### src/rtl/io_pkg.sv
// Shared I/O definitions for the I/O unit, output buffer and decoder.
// Holds the data-path width and the IN/OUT control codes.
// No logic beyond a small decode helper.
package io_pkg;

    localparam int DATA_W = 32;

    localparam logic [5:0] IO_OP_IN  = 6'b111110;
    localparam logic [5:0] IO_OP_OUT = 6'b111101;

    // Only an OUT instruction may strobe the output buffer; IN and all
    // other codes leave it idle.
    function automatic logic io_out_wr_en(input logic [5:0] op, input logic exec);
        return exec && (op == IO_OP_OUT);
    endfunction

endpackage

### src/rtl/io_out_buffer_if.sv
// Bundle between the core-side I/O unit / peripheral and the output buffer.
// Pure wiring: no storage, no latency.
// Carries the write strobe with its full stall, and the dev valid/ready pair.
interface io_out_buffer_if #(
    parameter int DATA_W = 32,
    parameter int ADDR_W = 2
);
    logic              wr_en;
    logic [DATA_W-1:0] wr_data;
    logic              full;
    logic              empty;
    logic [ADDR_W:0]   count;
    logic              overflow;
    logic              clr_ovf;
    logic              dev_valid;
    logic [DATA_W-1:0] dev_data;
    logic              dev_ready;

    // Environment side: drives writes, clears and the peripheral ready.
    modport master (
        output wr_en, wr_data, clr_ovf, dev_ready,
        input  full, empty, count, overflow, dev_valid, dev_data
    );

    // Buffer side.
    modport slave (
        input  wr_en, wr_data, clr_ovf, dev_ready,
        output full, empty, count, overflow, dev_valid, dev_data
    );
endinterface

### src/rtl/io_fifo_regs.sv
// Register-array storage for the output FIFO: one write port, one async read port.
// Write lands at the clock edge; read data follows raddr combinationally.
// No flow control here; the owner decides when we may assert.
module io_fifo_regs #(
    parameter int DATA_W = 32,
    parameter int DEPTH  = 4,
    parameter int ADDR_W = 2
) (
    input  logic              clk,
    input  logic              we,
    input  logic [ADDR_W-1:0] waddr,
    input  logic [DATA_W-1:0] wdata,
    input  logic [ADDR_W-1:0] raddr,
    output logic [DATA_W-1:0] rdata
);
    logic [DATA_W-1:0] mem [DEPTH];

    // Contents are deliberately not reset; valid tracking lives with the pointers.
    always_ff @(posedge clk) begin
        if (we) begin
            mem[waddr] <= wdata;
        end
    end

    assign rdata = mem[raddr];

endmodule

### src/rtl/io_out_buffer.sv
// Output-port FIFO between the I/O unit's OUT path and an external peripheral.
// Write at edge N is visible on dev_data/dev_valid after edge N; poppable at N+1.
// full stalls the core; a write while full with no pop is dropped and flagged.
module io_out_buffer #(
    parameter int DATA_W = io_pkg::DATA_W,
    parameter int DEPTH  = 4,
    parameter int ADDR_W = 2
) (
    input logic               clk,
    input logic               rst,
    io_out_buffer_if.slave    bus
);
    localparam logic [ADDR_W:0] FULL_CNT = (ADDR_W + 1)'(DEPTH);

    logic [ADDR_W-1:0] rd_ptr;
    logic [ADDR_W-1:0] wr_ptr;
    logic [ADDR_W:0]   count_q;
    logic              overflow_q;
    logic              full;
    logic              empty;
    logic              push;
    logic              pop;
    logic              drop;
    logic [DATA_W-1:0] head_data;

    // Flags decode from the registered occupancy only.
    always_comb begin
        full  = (count_q == FULL_CNT);
        empty = (count_q == '0);
    end

    // Handshake qualification: a pop frees a slot in the same cycle, so a
    // write while full is still accepted when the head leaves.
    always_comb begin
        pop  = !empty && bus.dev_ready;
        push = bus.wr_en && (!full || pop);
        drop = bus.wr_en && full && !pop;
    end

    io_fifo_regs #(
        .DATA_W (DATA_W),
        .DEPTH  (DEPTH),
        .ADDR_W (ADDR_W)
    ) u_regs (
        .clk   (clk),
        .we    (push),
        .waddr (wr_ptr),
        .wdata (bus.wr_data),
        .raddr (rd_ptr),
        .rdata (head_data)
    );

    // Pointers wrap at DEPTH; count is what tells full from empty.
    always_ff @(posedge clk or posedge rst) begin
        if (rst) begin
            wr_ptr <= '0;
            rd_ptr <= '0;
        end else begin
            if (push) begin
                wr_ptr <= wr_ptr + 1'b1;
            end
            if (pop) begin
                rd_ptr <= rd_ptr + 1'b1;
            end
        end
    end

    // Occupancy: simultaneous push and pop cancel out.
    always_ff @(posedge clk or posedge rst) begin
        if (rst) begin
            count_q <= '0;
        end else if (push && !pop) begin
            count_q <= count_q + 1'b1;
        end else if (pop && !push) begin
            count_q <= count_q - 1'b1;
        end
    end

    // Sticky drop flag; a fresh drop beats a clear in the same cycle.
    always_ff @(posedge clk or posedge rst) begin
        if (rst) begin
            overflow_q <= 1'b0;
        end else if (drop) begin
            overflow_q <= 1'b1;
        end else if (bus.clr_ovf) begin
            overflow_q <= 1'b0;
        end
    end

    // Outputs: head word falls through; nothing here depends on wr_* directly.
    always_comb begin
        bus.full      = full;
        bus.empty     = empty;
        bus.count     = count_q;
        bus.overflow  = overflow_q;
        bus.dev_valid = !empty;
        bus.dev_data  = head_data;
    end

endmodule

### src/flat_wrapper.sv
// flat-port wrapper written by rule: the top's interface ports become plain ports
module io_out_buffer_flat 
#(
    parameter int DATA_W = io_pkg::DATA_W,
    parameter int DEPTH  = 4,
    parameter int ADDR_W = 2
)
  (clk, rst, bus_wr_en, bus_wr_data, bus_clr_ovf, bus_dev_ready, bus_full, bus_empty, bus_count, bus_overflow, bus_dev_valid, bus_dev_data);
  io_out_buffer_if #(.DATA_W(DATA_W), .ADDR_W(ADDR_W)) bus_i ();
  input logic clk;
  input logic rst;
  input wire logic [$bits(bus_i.wr_en)-1:0] bus_wr_en;
  input wire logic [$bits(bus_i.wr_data)-1:0] bus_wr_data;
  input wire logic [$bits(bus_i.clr_ovf)-1:0] bus_clr_ovf;
  input wire logic [$bits(bus_i.dev_ready)-1:0] bus_dev_ready;
  output wire logic [$bits(bus_i.full)-1:0] bus_full;
  output wire logic [$bits(bus_i.empty)-1:0] bus_empty;
  output wire logic [$bits(bus_i.count)-1:0] bus_count;
  output wire logic [$bits(bus_i.overflow)-1:0] bus_overflow;
  output wire logic [$bits(bus_i.dev_valid)-1:0] bus_dev_valid;
  output wire logic [$bits(bus_i.dev_data)-1:0] bus_dev_data;
  assign bus_i.wr_en = bus_wr_en;
  assign bus_i.wr_data = bus_wr_data;
  assign bus_i.clr_ovf = bus_clr_ovf;
  assign bus_i.dev_ready = bus_dev_ready;
  assign bus_full = bus_i.full;
  assign bus_empty = bus_i.empty;
  assign bus_count = bus_i.count;
  assign bus_overflow = bus_i.overflow;
  assign bus_dev_valid = bus_i.dev_valid;
  assign bus_dev_data = bus_i.dev_data;
  io_out_buffer #(.DATA_W(DATA_W), .DEPTH(DEPTH), .ADDR_W(ADDR_W)) u_core (.clk(clk), .rst(rst), .bus(bus_i));
endmodule
### config.mk
export PLATFORM = ihp-sg13g2
export DESIGN_NAME = io_out_buffer_flat
export DESIGN_NICKNAME = d
export VERILOG_FILES = /design/src/rtl/io_pkg.sv /design/src/rtl/io_out_buffer_if.sv /design/src/rtl/io_fifo_regs.sv /design/src/rtl/io_out_buffer.sv /design/src/flat_wrapper.sv
export SDC_FILE = /design/constraint.sdc
export NUM_CORES = 1
export LEC_CHECK = 0
export CAP_MARGIN = 20
export CORE_ASPECT_RATIO = 0.75
export CORE_UTILIZATION = 50
export CTS_CLUSTER_DIAMETER = 80
export DETAILED_ROUTE_END_ITERATION = 8
export DONT_BUFFER_PORTS = 1
export PLACE_DENSITY_LB_ADDON = 0.12
export SLEW_MARGIN = 20
export SYNTH_ARGS = -nofsm -noshare
export SYNTH_HDL_FRONTEND = slang
export SYNTH_SLANG_ARGS = --single-unit
### constraint.sdc
create_clock -name clk -period 2.1 [get_ports clk]
set_input_delay 0.315 -clock clk [delete_from_list [all_inputs] [get_ports clk]]
set_output_delay 0.315 -clock clk [all_outputs]
set_load 0.005 [all_outputs]
* Word-level counts from Yosys, hierarchy flattened
Memories as Yosys holds them, arrays and structs flattened.
Cells that the tools add are included.
** Storage, ports and cells
- Register bits :: 8
- Latch bits :: 0
- RAM bits :: 128
- ROM bits :: 0
- Memories :: 1
** Memories
- u_core.u_regs.mem :: words 4, bits a word 32, rd ports 1, clocked after Yosys merged registers in 0, wr ports 1, RTL line io_fifo_regs.sv:16 : logic [DATA_W-1:0] mem [DEPTH];
** Operators by class
- $add $sub $neg :: 4
- Multiply operators :: 0
- Div/mod/pow operators :: 0
- Order comparisons :: 0
- Eq/ne operators :: 1
- Shift operators :: 0
- Muxes and demuxes :: 6
- Bitwise gates (word level) :: 0
- Reduce and logical (&&, ||, !) cells :: 14
** Operators with widths (count)
- logical AND 1 bit :: 6
- two-way mux 3 bit :: 2
- adder 2 x 1 -> 2 bit (second input constant) :: 2
- logical NOT 1 bit :: 4
- two-way mux 1 bit :: 4
- nonzero test 2 bit :: 2
- adder 3 x 1 -> 3 bit (second input constant) :: 1
- equality test 3 bit (second input constant) :: 1
- logical NOT 3 bit :: 1
- subtractor 3 x 1 -> 3 bit (second input constant) :: 1
- logical OR 1 bit :: 1

* Longest topological paths before layout
Gate-level depths: netlist of the first run.
- Depth in word-level cells :: 9
- Mapped depth :: 8

* Cells and area by module
Synthesis of the first run repeated with hierarchy kept, for this count alone.
** Unflattened totals
- Cells, all modules :: 364
- Area total of the unflattened synthesis :: 10984.3 µm²
** Modules (own cells, without submodules)
- io_fifo_regs :: instances 1, cells an instance 317, area an instance 10211.4 µm²
- io_out_buffer :: instances 1, cells an instance 47, area an instance 772.9 µm²

* Worst setup path before layout of the first run
Ideal clock, no wire load.
- Path type :: reg-to-reg
- Start point :: register u_core.count_q[0] (netlist: u_core.bus.count[0])
- End point :: memory u_core.u_regs.mem[3][10]
- Library setup time :: 0.122 ns
- Arrival time :: 1.046 ns
- Data required time :: 1.978 ns
- Path slack :: 0.932 ns
- Stages on the path, launching flop included :: 9
- Buffers on the path :: 4
- Period minus slack after synthesis :: 1.168 ns
- Path through :: dfrbpq_1 buf_16 nand2b_2 or3_1 buf_8 and4_1 buf_8 buf_16 mux2_1
** Between the ends
- Longest elaborated chain between the ends :: 7
** Ends and longest elaborated chain
- start: declaration :: RTL line io_out_buffer.sv:17 : logic [ADDR_W:0] count_q;
- start signal: assignment :: RTL line io_out_buffer.sv:73 : count_q <= count_q + 1'b1;
- start signal: assignment :: RTL line io_out_buffer.sv:75 : count_q <= count_q - 1'b1;
- logical NOT 3 bit :: RTL line io_out_buffer.sv:29 : empty = (count_q == '0);
- logical NOT 1 bit :: RTL line io_out_buffer.sv:35 : pop = !empty && bus.dev_ready;
- logical AND 1 bit :: RTL line io_out_buffer.sv:35
- logical OR 1 bit (*) :: RTL line io_out_buffer.sv:36 : push = bus.wr_en && (!full || pop);
- logical AND 1 bit (*) :: RTL line io_out_buffer.sv:36
- two-way mux 1 bit (*) :: RTL line io_fifo_regs.sv:20 : if (we) begin
- two-way mux 1 bit (not written as such) (*) :: RTL line io_fifo_regs.sv:21 : mem[waddr] <= wdata;
- end: declaration :: RTL line io_fifo_regs.sv:16
Mark *: on every way between the ends. The rest lies on a longest branch, timed or not.

* Worst setup path in the final report of the first run
- Start point :: register u_core.rd_ptr[0]
- End point :: output bus_dev_data[24]
** Between the ends
- Longest elaborated chain between the ends :: 1
** Ends and longest elaborated chain
- start: declaration :: RTL line io_out_buffer.sv:15 : logic [ADDR_W-1:0] rd_ptr;
- start signal: assignment :: RTL line io_out_buffer.sv:63 : rd_ptr <= rd_ptr + 1'b1;
- memory read (4 x 32 bit)
- end: declaration :: RTL line flat_wrapper.sv:21 : output wire logic [$bits(bus_i.dev_data)-1:0] bus_dev_data;
No other way between the ends.

==> results.md, run 1 <==
* Startpoint types: register
* WL per Instance at 31.8 microns
* DRC Markers at 0
* Seq cells post-synth at 136
* Via count at 3260
* Max-fanout violation count at 1
* Crit Path Max Fanout at 8
* Router iterations before antenna repair at 4
* Max incr delay on CP at 400 ps
* Syn Area/Cell at 31.3 sq um
* Leak at 673 nW
* RSZ-0062 raised after global routing: false
* Post-CTS setup repair buffer count at 0
* Share of layout cells above drive strength 1 at 10.7%
* Crit share post-route at 85.4%
* Post-DP Area at 0.0118 sq mm
* Hold_buf cts at 0
* Crit path max-delay cell type: buf_1
* Status: finished with violations
* Setup TNS at 0 ps
* GP Congestion at 0.517
* IO buf count at 0
* Placement Setup Slack at 496 ps
* HPWL after DPL at 12900 microns
* CP Capture Type: output pin
* Pins over their slew limit at 0
* Peak supply drop at 0.00812 V
* Achievable Freq at 558 MHz
* Layout area overhead at 16.1%
* Final setup viols at 0
* Layout Nets at 583
* Top cell type's share of synthesized area at 57.9%
* Largest net degree at the start of global routing at 17
* Hold/Removal Path Class: in2reg
* Register area at 0.00666 sq mm
* Remaining global-route overflow at 0
* Iteration-0 DRC Markers at 67
* Die Span X at 210 microns
* Num tapcells at 0
* Clock Path Buffers at 3
* Max-cap violations at 0
* Synthesized cell area at 0.0115 sq mm
* Dpl cells at 495
* Top cells by area, synth: dfrbpq_1 (58%), mux2_1 (20%), mux4_1 (11%)
* Worst-skew pair later-pin latency at 360 ps
* CTS tree: built
* Slew margin rel. at 84.6%
* Violated checks: fanout limit
* Worst EP arrival at 1480 ps
* Site row count at 34
* Total CTS buffers at 49
* Post-synthesis cell count at 368
* ANT cells at 0
* Synth warnings at 1
* Vias in the first global route at 3752
* Die Y at 166 microns
* WHS at 71.0 ps
* Design area at 0.0134 sq mm
* Die ar. at 0.0350 sq mm
* Wirelength, routed at 17600 microns
* Worst Skew at 5.10 ps
* IO Count at 76
* PwrDens at 864 mW/mm^2
* Initial antenna violation count at 0
* Sequential-to-total area share from yosys stat at 57.9%
* Post-synth top area cell: dfrbpq_1
* Post-DRT Antenna Nets at 0
* Gr usage total at 6.98%
* Non-Filler Instances at 552
* Core box area at 0.0225 sq mm
* Minimum clock period after layout at 1790 ps
* Final Hold Viols at 0
* Crit-path cells: buf_1 -> mux4_1
* Initial Util at 51.2%
* Critical Path RT at 1780 ps
* CTS root buf: buf_8
* Worst-path clk slew at 20 ps
* Clock Sinks at 136
* Vias per cell at 5.91
* # fillers at 1076
* Multi-input gate area at 0.00392 sq mm
* Worst Path Buf+Inv at 1
* Crit path kind: reg2out
* First-pass GRT wire length at 27500 microns
* H-tree Lvls at 5
* Worst setup margin at 307 ps
* Top cell family by delay on the critical path: buffers and inverters
* Resize count post-CTS at 0
* Synth cell types at 26
* Worst-Margin Slew at 387 ps
-- kinds of logic (layout without fill, tap and decap cells) --
logic type | after synthesis | after routing | share of synthesized area (%)
other | 1 | 128 | 0.0631
xor gates and xnor gates | 5 | 5 | 0.631
and+or+nand+nor | 21 | 21 | 1.88
DFF | 136 | 136 | 57.9
AOI/OAI and AO/OA | 10 | 10 | 0.820
buffers and inverters | 35 | 92 | 7.89
muxes | 160 | 160 | 30.8
-- worst paths after layout --
path / from / end / slack [ps] / cells after the start
setup reg to reg: u_core.bus.count[0]$_DFFE_PP0P_ / u_core.u_regs.mem[3][21]$_DFFE_PP_ / 520 / 5
setup / recovery: u_core.rd_ptr[0]$_DFFE_PP0P_ / bus_dev_data[24] / 310 / 2
min in group asynchronous: rst / u_core.bus.count[0]$_DFFE_PP0P_ / 270 / 1
hold / removal: bus_dev_ready / u_core.rd_ptr[0]$_DFFE_PP0P_ / 70 / 2
hold reg to reg: u_core.wr_ptr[1]$_DFFE_PP0P_ / u_core.wr_ptr[1]$_DFFE_PP0P_ / 310 / 1
max in group asynchronous: rst / u_core.rd_ptr[1]$_DFFE_PP0P_ / 1800 / 1
-- routing by layer --
layer	vias up	routed length, microns	share of wire (%)	global-route usage (%)
Metal1	1740	-	-	-
Metal2	1497	9010	51	16.4
Metal3	23	8470	48	12.0
Metal4	0	103	0.59	0
Metal5	-	0	0	0
-- sequential cells by signal, indices dropped and copies added (netlist names) --
register / cells
u_core.bus.count: 3
u_core.bus.overflow: 1
u_core.rd_ptr: 2
u_core.u_regs.mem: 128
u_core.wr_ptr: 2
-- stage by stage --
step / power (mW) / util (%)
final: 11.5 / 59.5
after global routing: 12.1 / 59.5
after CTS: 11.7 / 59.5
after detailed placement: 8.43 / 52.6
after global placement: 8.36 / 52.6
after floorplan: 8.13 / -
-- cells in the final DEF, fill, tap and decap left out, drive strengths merged, types with 4 or more instances in the layout --
master	instances
xnor2	4
mux2	128
buf	79
o21ai	6
inv	13
tiehi	128
mux4	32
dfrbpq	136
-- worst register-to-register path: stages, from the launching register on --
cell and delay [ps]:
dfrbpq_1 260, nand2b_2 140, or3_1 150, and4_1 350
buf_1 320, mux2_1 230
-- where the power goes --
part           switching, mW  total [mW]  internal [mW]
Combinational          0.906        2.55           1.65
Clock                  0.937        3.20           2.26
Sequential             0.484        5.78           5.30
Total                   2.33        11.5           9.21
-- synth_stat cells, drive strengths merged --
cell / instances
nand2b: 2
buf: 30
nand2: 3
a21oi: 3
inv: 5
xnor2: 4
nor2: 3
tiehi: 1
dfrbpq: 136
nand3: 2
mux2: 128
xor2: 1
or3: 1
nor2b: 2
and4: 3
a21o: 1
mux4: 32
nand4: 2
nor3: 1
nand3b: 2
o21ai: 6
-- cell type report --
class,instances,share of cell area (%)
repair buffers,30,1.94
inverters,5,0.204
clock buffers,49,11.3
clock inverters,8,0.326
multi-input cells,196,29.4
flip-flops and latches,136,49.9
tie cells,128,6.96
Note: power is estimated with default switching activity, not from simulation.
==> run 2, diff against run 1 <==
- BUFFER_PORTS_ARGS: default -> -buffer_cell sg13g2_buf_4
- CORE_UTILIZATION: 50 -> 45
- DONT_BUFFER_PORTS: 1 -> default
- GPL_TIMING_DRIVEN: default -> 0
==> run 2 against run 1 <==
Against the previous run:
- the run still ends with fanout limit unresolved
- setup slack got worse by 160 ps
- final cell count increased by 17%
- clock skew increased by 3.7 ps
- clock power about the same
- via count increased by 9.4%
- register-to-register slack got worse by 90 ps
- sequential share of layout area decreased by 6.1 points
- critical path type unchanged
- highest routed layer unchanged
==> results.md, run 2 (synthesis gave the netlist of run 1 again) <==
* H-tree Lvls at 5 (unchanged)
* Wirelength, routed at 19300 microns (+9.6%)
* Max incr delay on CP at 350 ps (-50 ps)
* ANT cells at 0 (unchanged)
* Via count at 3565 (+9.4%)
* Violated checks: fanout limit
* Core box area at 0.0251 sq mm (+12%)
* IO Count at 76 (unchanged)
* Hold/Removal Path Class: in2reg
* Gr busiest metal: Metal2
* Clock Sinks at 136 (unchanged)
* Metal3 WL at 9170 microns (+8.2%)
* Crit share post-route at 92.8% (+7.5 points)
* Max-cap violations at 0 (unchanged)
* CP Capture Type: output pin
* Max FFs per register at 128 (unchanged)
* # fillers at 1149 (+6.8%)
* Num tapcells at 0 (unchanged)
* Worst EP arrival at 1630 ps (+150 ps)
* Max-fanout violation count at 1 (unchanged)
* Crit path max-delay cell type: buf_1
* Top reg by flops: u_core.u_regs.mem
* Router iterations before antenna repair at 4 (unchanged)
* Clock Path Buffers at 3 (unchanged)
* PwrDens at 838 mW/mm^2 (-3.0%)
* Remaining global-route overflow at 0 (unchanged)
* GP Congestion at 0.488 (-5.7%)
* Sw power at 2.58 mW (+11%)
* CTS tree: built
* Flop-to-flop setup slack at 430 ps (-90 ps)
* Overall Power at 12.7 mW (+10%)
* Routed wl Metal4 at 63 microns (-39%)
* Most frequent cells in the layout: dfrbpq_1 (136), mux2_1 (128), tiehi (128), buf_4 (75), buf_8 (40)
* Crit path kind: reg2out
* CTS root buf: buf_8
* Die Y at 173 microns (+4.3%)
* IO buf count at 74 (+74)
* Final setup viols at 0 (unchanged)
* Worst-path clk slew at 20 ps (about the same)
* P_int at 10.2 mW (+10%)
* Placement Setup Slack at 427 ps (-69.0 ps)
* Total CTS buffers at 49 (unchanged)
* Worst Path Buf+Inv at 4 (+3)
* Iteration-0 DRC Markers at 81 (+21%)
* Final Hold Viols at 0 (unchanged)
* Metal2 Resource Use GR at 16.3% (-0.071 points)
* DRC Markers at 0 (unchanged)
* Slew margin rel. at 84.2% (-0.36 points)
* Layout area overhead at 32.1%
* Register area at 0.00666 sq mm (unchanged)
* Worst setup margin at 151 ps (-157 ps)
* Post-DRT Antenna Nets at 0 (unchanged)
* Post-DP Area at 0.0136 sq mm (+16%)
* Initial antenna violation count at 0 (unchanged)
* Share of layout cells above drive strength 1 at 23.5% (+13 points)
* RSZ-0062 raised after global routing: false
* Minimum clock period after layout at 1950 ps (+157 ps)
* Vias per cell at 5.52 (-6.6%)
* Hold_buf cts at 0 (unchanged)
* Setup TNS at 0 ps (unchanged)
* Site row count at 36 (+5.9%)
* First-pass GRT wire length at 29900 microns (+8.7%)
* Worst-skew pair later-pin latency at 370 ps (about the same)
* Multi-input gate area at 0.00392 sq mm (unchanged)
* Crit-path cells: buf_2 -> buf_2 -> buf_1 -> mux4_1 -> buf_4
* Switching share of total power at 20.2% (+0.054 points)
* Peak supply drop at 0.00699 V (-14%)
* Sequential share of power at 45.1% (-5.0 points)
* Startpoint types: register
* Top cell by count, worst path: buf_2
* Vias in the first global route at 4062 (+8.3%)
* Layout Nets at 677 (+16%)
* Worst Skew at 8.78 ps (+3.69 ps)
* Worst-Margin Slew at 396 ps (+9.13 ps)
* Pins over their slew limit at 0 (unchanged)
* Status: finished with violations
* Die Span X at 220 microns (+4.5%)
* Design area at 0.0152 sq mm (+14%)
* Initial Util at 45.9% (-5.4 points)
* Die ar. at 0.0381 sq mm (+9.0%)
* Grt Metal3 use at 12.1% (+0.13 points)
* WL per Instance at 29.8 microns (-6.4%)
* HPWL after DPL at 14300 microns (+11%)
* GR Util Metal4 at 0% (unchanged)
* Commonest non-fill, non-tap cell in the layout: dfrbpq_1
* Metal2 Wirelength at 10000 microns (+11%)
* Leak at 770 nW (+14%)
* Clock network power share at 25.2% (-2.6 points)
* Top cell family by delay on the critical path: buffers and inverters
* Logic gate share of total power at 29.7% (+7.6 points)
* Achievable Freq at 513 MHz (-8.0%)
* Largest net degree at the start of global routing at 17 (unchanged)
* Crit Path Max Fanout at 8 (unchanged)
* Gr usage total at 7.02% (+0.035 points)
* Critical Path RT at 1780 ps (about the same)
[run 2: cell count changes in the layout (fill, tap and decap cells not counted)]
cell | before | now
buf_1 | 21 | 22
buf_16 | 16 | 30
buf_4 | 2 | 75
buf_8 | 34 | 40
[run 2: area by class of cell]
class	count	area share, %
sequential	136	43.8
multi-input combinational	196	25.8
clock buffer	49	9.90
timing repair buffer	94	8.05
tie	128	6.11
buffer	30	5.79
clock inverter	8	0.287
inverter	5	0.179
[run 2: timing repair]
action / CTS / global route
gates resized for setup: 0 / 2
setup endpoints to repair: 0 / 12
setup buffers: 0 / 0
hold endpoints to repair: 0 / 0
[run 2: path summary, 6_finish.rpt]
kind                            depth (start not counted)                            endpoint                            start
min in group asynchronous                               2     u_core.bus.count[0]$_DFFE_PP0P_                              rst
worst min-delay path                                    3        u_core.rd_ptr[0]$_DFFE_PP0P_                    bus_dev_ready
max in group asynchronous                               2        u_core.wr_ptr[1]$_DFFE_PP0P_                              rst
worst max-delay path                                    5                    bus_dev_data[22]     u_core.rd_ptr[0]$_DFFE_PP0P_
worst max register to register                          9  u_core.u_regs.mem[1][14]$_DFFE_PP_  u_core.bus.count[1]$_DFFE_PP0P_
worst min register to register                          1        u_core.wr_ptr[1]$_DFFE_PP0P_     u_core.wr_ptr[1]$_DFFE_PP0P_
[run 2: per-stage QoR]
stage                     hold slack [ps]  utilization (%)  std cells
final                                 141             60.6        646
after global placement                288             53.8        569
after detailed placement              297             54.4        589
after CTS                             123             60.6        646
after floorplan                       277                -        495
after global routing                  103             60.6        646
[run 2: layer usage]
metal | share of wire [%] | up-vias
Metal5 | 0 | -
Metal4 | 0.33 | 0
Metal3 | 48 | 15
Metal2 | 52 | 1622
Metal1 | - | 1928
[run 2: power groups by stage]
stage / Sequential (mW) / Clock [mW] / Combinational [mW]
3_5_place_dp: 5.77 / 0 / 3.85
4_1_cts: 5.75 / 3.24 / 3.88
6_report: 5.74 / 3.21 / 3.78
5_1_grt: 5.85 / 3.39 / 4.08
3_3_place_gp: 5.72 / 0 / 3.74
2_1_floorplan: 5.60 / 0 / 2.54
[run 2: worst min-delay path, cell delays in order]
cell	delay (ps)
buf_8	70
nand2_1	40
xnor2_1	50
==> run 3, diff against run 2 <==
- CELL_PAD_IN_SITES_DETAIL_PLACEMENT: default -> 1
- CELL_PAD_IN_SITES_GLOBAL_PLACEMENT: default -> 2
==> run 3 against run 2 <==
Against the previous run:
- the flow still finishes with violations (fanout limit)
- first-iteration DRC count grew 7.4%
- non-clock buffer count is the same
- sequential cell count is the same
- via count grew 1.5%
- critical path type unchanged
- critical endpoint is now bus_dev_data[17]
- highest routed layer unchanged
==> results.md, run 3 (synthesis gave the netlist of run 1 again) <==
* Die Y at 173 microns (unchanged)
* Initial antenna violation count at 0 (unchanged)
* Post-DRT Antenna Nets at 0 (unchanged)
* Core box area at 0.0251 sq mm (unchanged)
* Num tapcells at 0 (unchanged)
* Startpoint types: register
* Gr usage total at 7.45% (+0.43 points)
* Die Span X at 220 microns (unchanged)
* Vias per cell at 5.60 (+1.5%)
* Slew margin rel. at 83.2% (-0.97 points)
* Initial Util at 45.9% (unchanged)
* Via count at 3619 (+1.5%)
* Violated checks: fanout limit
* Largest net degree at the start of global routing at 17 (unchanged)
* Hold_buf cts at 0 (unchanged)
* Worst-Margin Slew at 420 ps (+24.4 ps)
* Layout area overhead at 32.1% (unchanged)
* PwrDens at 841 mW/mm^2 (+0.36%)
* Clock Sinks at 136 (unchanged)
* Iteration-0 DRC Markers at 87 (+7.4%)
* DRC Markers at 0 (unchanged)
* Peak supply drop at 0.00954 V (+37%)
* Worst EP arrival at 1700 ps (+70 ps)
* Worst Skew at 5.77 ps (-3.01 ps)
* Non-Filler Instances at 646 (unchanged)
* Worst-skew pair later-pin latency at 370 ps (about the same)
* Share of layout cells above drive strength 1 at 23.5% (unchanged)
* Sequential share of power at 45.0% (about the same)
* IO Count at 76 (unchanged)
* Crit Path Max Fanout at 8 (unchanged)
* Hold/Removal Path Class: in2reg
* Max FFs per register at 128 (unchanged)
* Router iterations before antenna repair at 4 (unchanged)
* Wirelength, routed at 20300 microns (+5.4%)
* Most frequent cells in the layout: dfrbpq_1 (136), mux2_1 (128), tiehi (128), buf_4 (75), buf_8 (40)
* Site row count at 36 (unchanged)
* Achievable Freq at 497 MHz (-3.2%)
* Final setup viols at 0 (unchanged)
* Status: finished with violations
* Dpl cells at 589 (unchanged)
* Clock network power share at 25.1% (about the same)
* Commonest non-fill, non-tap cell in the layout: dfrbpq_1
* HPWL after DPL at 14900 microns (+4.3%)
* Logic gate share of total power at 29.9% (+0.2 points)
* Sw power at 2.62 mW (+1.8%)
* Clock Path Buffers at 3 (unchanged)
* Remaining global-route overflow at 0 (unchanged)
* Pins over their slew limit at 0 (unchanged)
* Post-DP Area at 0.0136 sq mm (unchanged)
* Vias in the first global route at 4328 (+6.5%)
* Crit path kind: reg2out
* RSZ-0062 raised after global routing: false
* Worst-path clk slew at 20 ps (about the same)
* Max-cap violations at 0 (unchanged)
* Max-fanout violation count at 1 (unchanged)
* First-pass GRT wire length at 31900 microns (+6.9%)
* Layout Nets at 677 (unchanged)
* CP Capture Type: output pin
* Minimum clock period after layout at 2010 ps (+64.0 ps)
* Crit share post-route at 95.9% (+3.0 points)
* Leak at 708 nW (-8.0%)
* CTS root buf: buf_8
* Critical Path RT at 1780 ps (about the same)
* Switching share of total power at 20.5% (+0.29 points)
* Final Hold Viols at 0 (unchanged)
* P_int at 10.2 mW (about the same)
* Die ar. at 0.0381 sq mm (unchanged)
* WL per Instance at 31.4 microns (+5.4%)
* CTS tree: built
* Top reg by flops: u_core.u_regs.mem
* H-tree Lvls at 5 (unchanged)
* Setup TNS at 0 ps (unchanged)
* ANT cells at 0 (unchanged)
* Total CTS buffers at 49 (unchanged)
* IO buf count at 74 (unchanged)
* GP Congestion at 0.495 (+1.4%)
* Design area at 0.0152 sq mm (unchanged)
-- run 3: stage by stage --
| stage | power, mW | hold WS, ps | setup WS (ps) | util (%) |
|---|---|---|---|---|
| floorplan | 8.13 | 277 | 932 | - |
| global placement | 9.47 | 291 | 721 | 53.8 |
| detailed placement | 9.66 | 303 | 397 | 54.4 |
| CTS | 12.9 | 122 | 13.5 | 60.6 |
| global route | 13.4 | 113 | 9.05 | 60.6 |
| finish | 12.8 | 147 | 86.9 | 60.6 |
-- run 3: cell type report --
| class | instances | area (sq um) |
|---|---|---|
| clock inverter | 8 | 43.5 |
| buffer | 30 | 880 |
| inverter | 5 | 27.2 |
| timing repair buffer | 94 | 1220 |
| clock buffer | 49 | 1500 |
| multi-input combinational | 196 | 3920 |
| fill | 1376 | 9890 |
| sequential | 136 | 6660 |
| tie | 128 | 929 |
-- run 3: critical path, cell delays in order, from the launching register on --
cell,delay [ps]
dfrbpq_1,160
buf_2,180
buf_2,160
buf_1,360
mux4_1,370
buf_4,100
-- run 3: timing repair --
action	4_1_cts	5_1_grt
resized for setup	0	2
setup buffers	0	0
endpoints found under the setup margin	0	15
-- run 3: final timing paths --
kind / slack [ps] / cells past startpoint / to / startpoint
hold / removal: 150 / 3 / u_core.rd_ptr[0]$_DFFE_PP0P_ / bus_dev_ready
setup / recovery: 90 / 5 / bus_dev_data[17] / u_core.rd_ptr[0]$_DFFE_PP0P_
max in group asynchronous: 1730 / 2 / u_core.wr_ptr[1]$_DFFE_PP0P_ / rst
setup reg to reg: 400 / 9 / u_core.u_regs.mem[2][23]$_DFFE_PP_ / u_core.bus.count[1]$_DFFE_PP0P_
min in group asynchronous: 350 / 2 / u_core.bus.count[2]$_DFFE_PP0P_ / rst
hold reg to reg: 310 / 1 / u_core.wr_ptr[1]$_DFFE_PP0P_ / u_core.wr_ptr[1]$_DFFE_PP0P_
-- run 3: per-layer routing --
metal / vias up / GRT usage, % / routed length, microns
Metal2: 1680 / 17.5 / 10800
Metal1: 1926 / - / -
Metal3: 13 / 12.7 / 9390
Metal5: - / 0 / 0
Metal4: 0 / 0 / 73
-- run 3: power by group through the flow --
stage / Clock, mW / Sequential, mW / Combinational, mW
3_5_place_dp: 0 / 5.78 / 3.88
6_report: 3.21 / 5.75 / 3.83
3_3_place_gp: 0 / 5.72 / 3.75
4_1_cts: 3.24 / 5.76 / 3.92
2_1_floorplan: 0 / 5.60 / 2.54
5_1_grt: 3.39 / 5.85 / 4.13
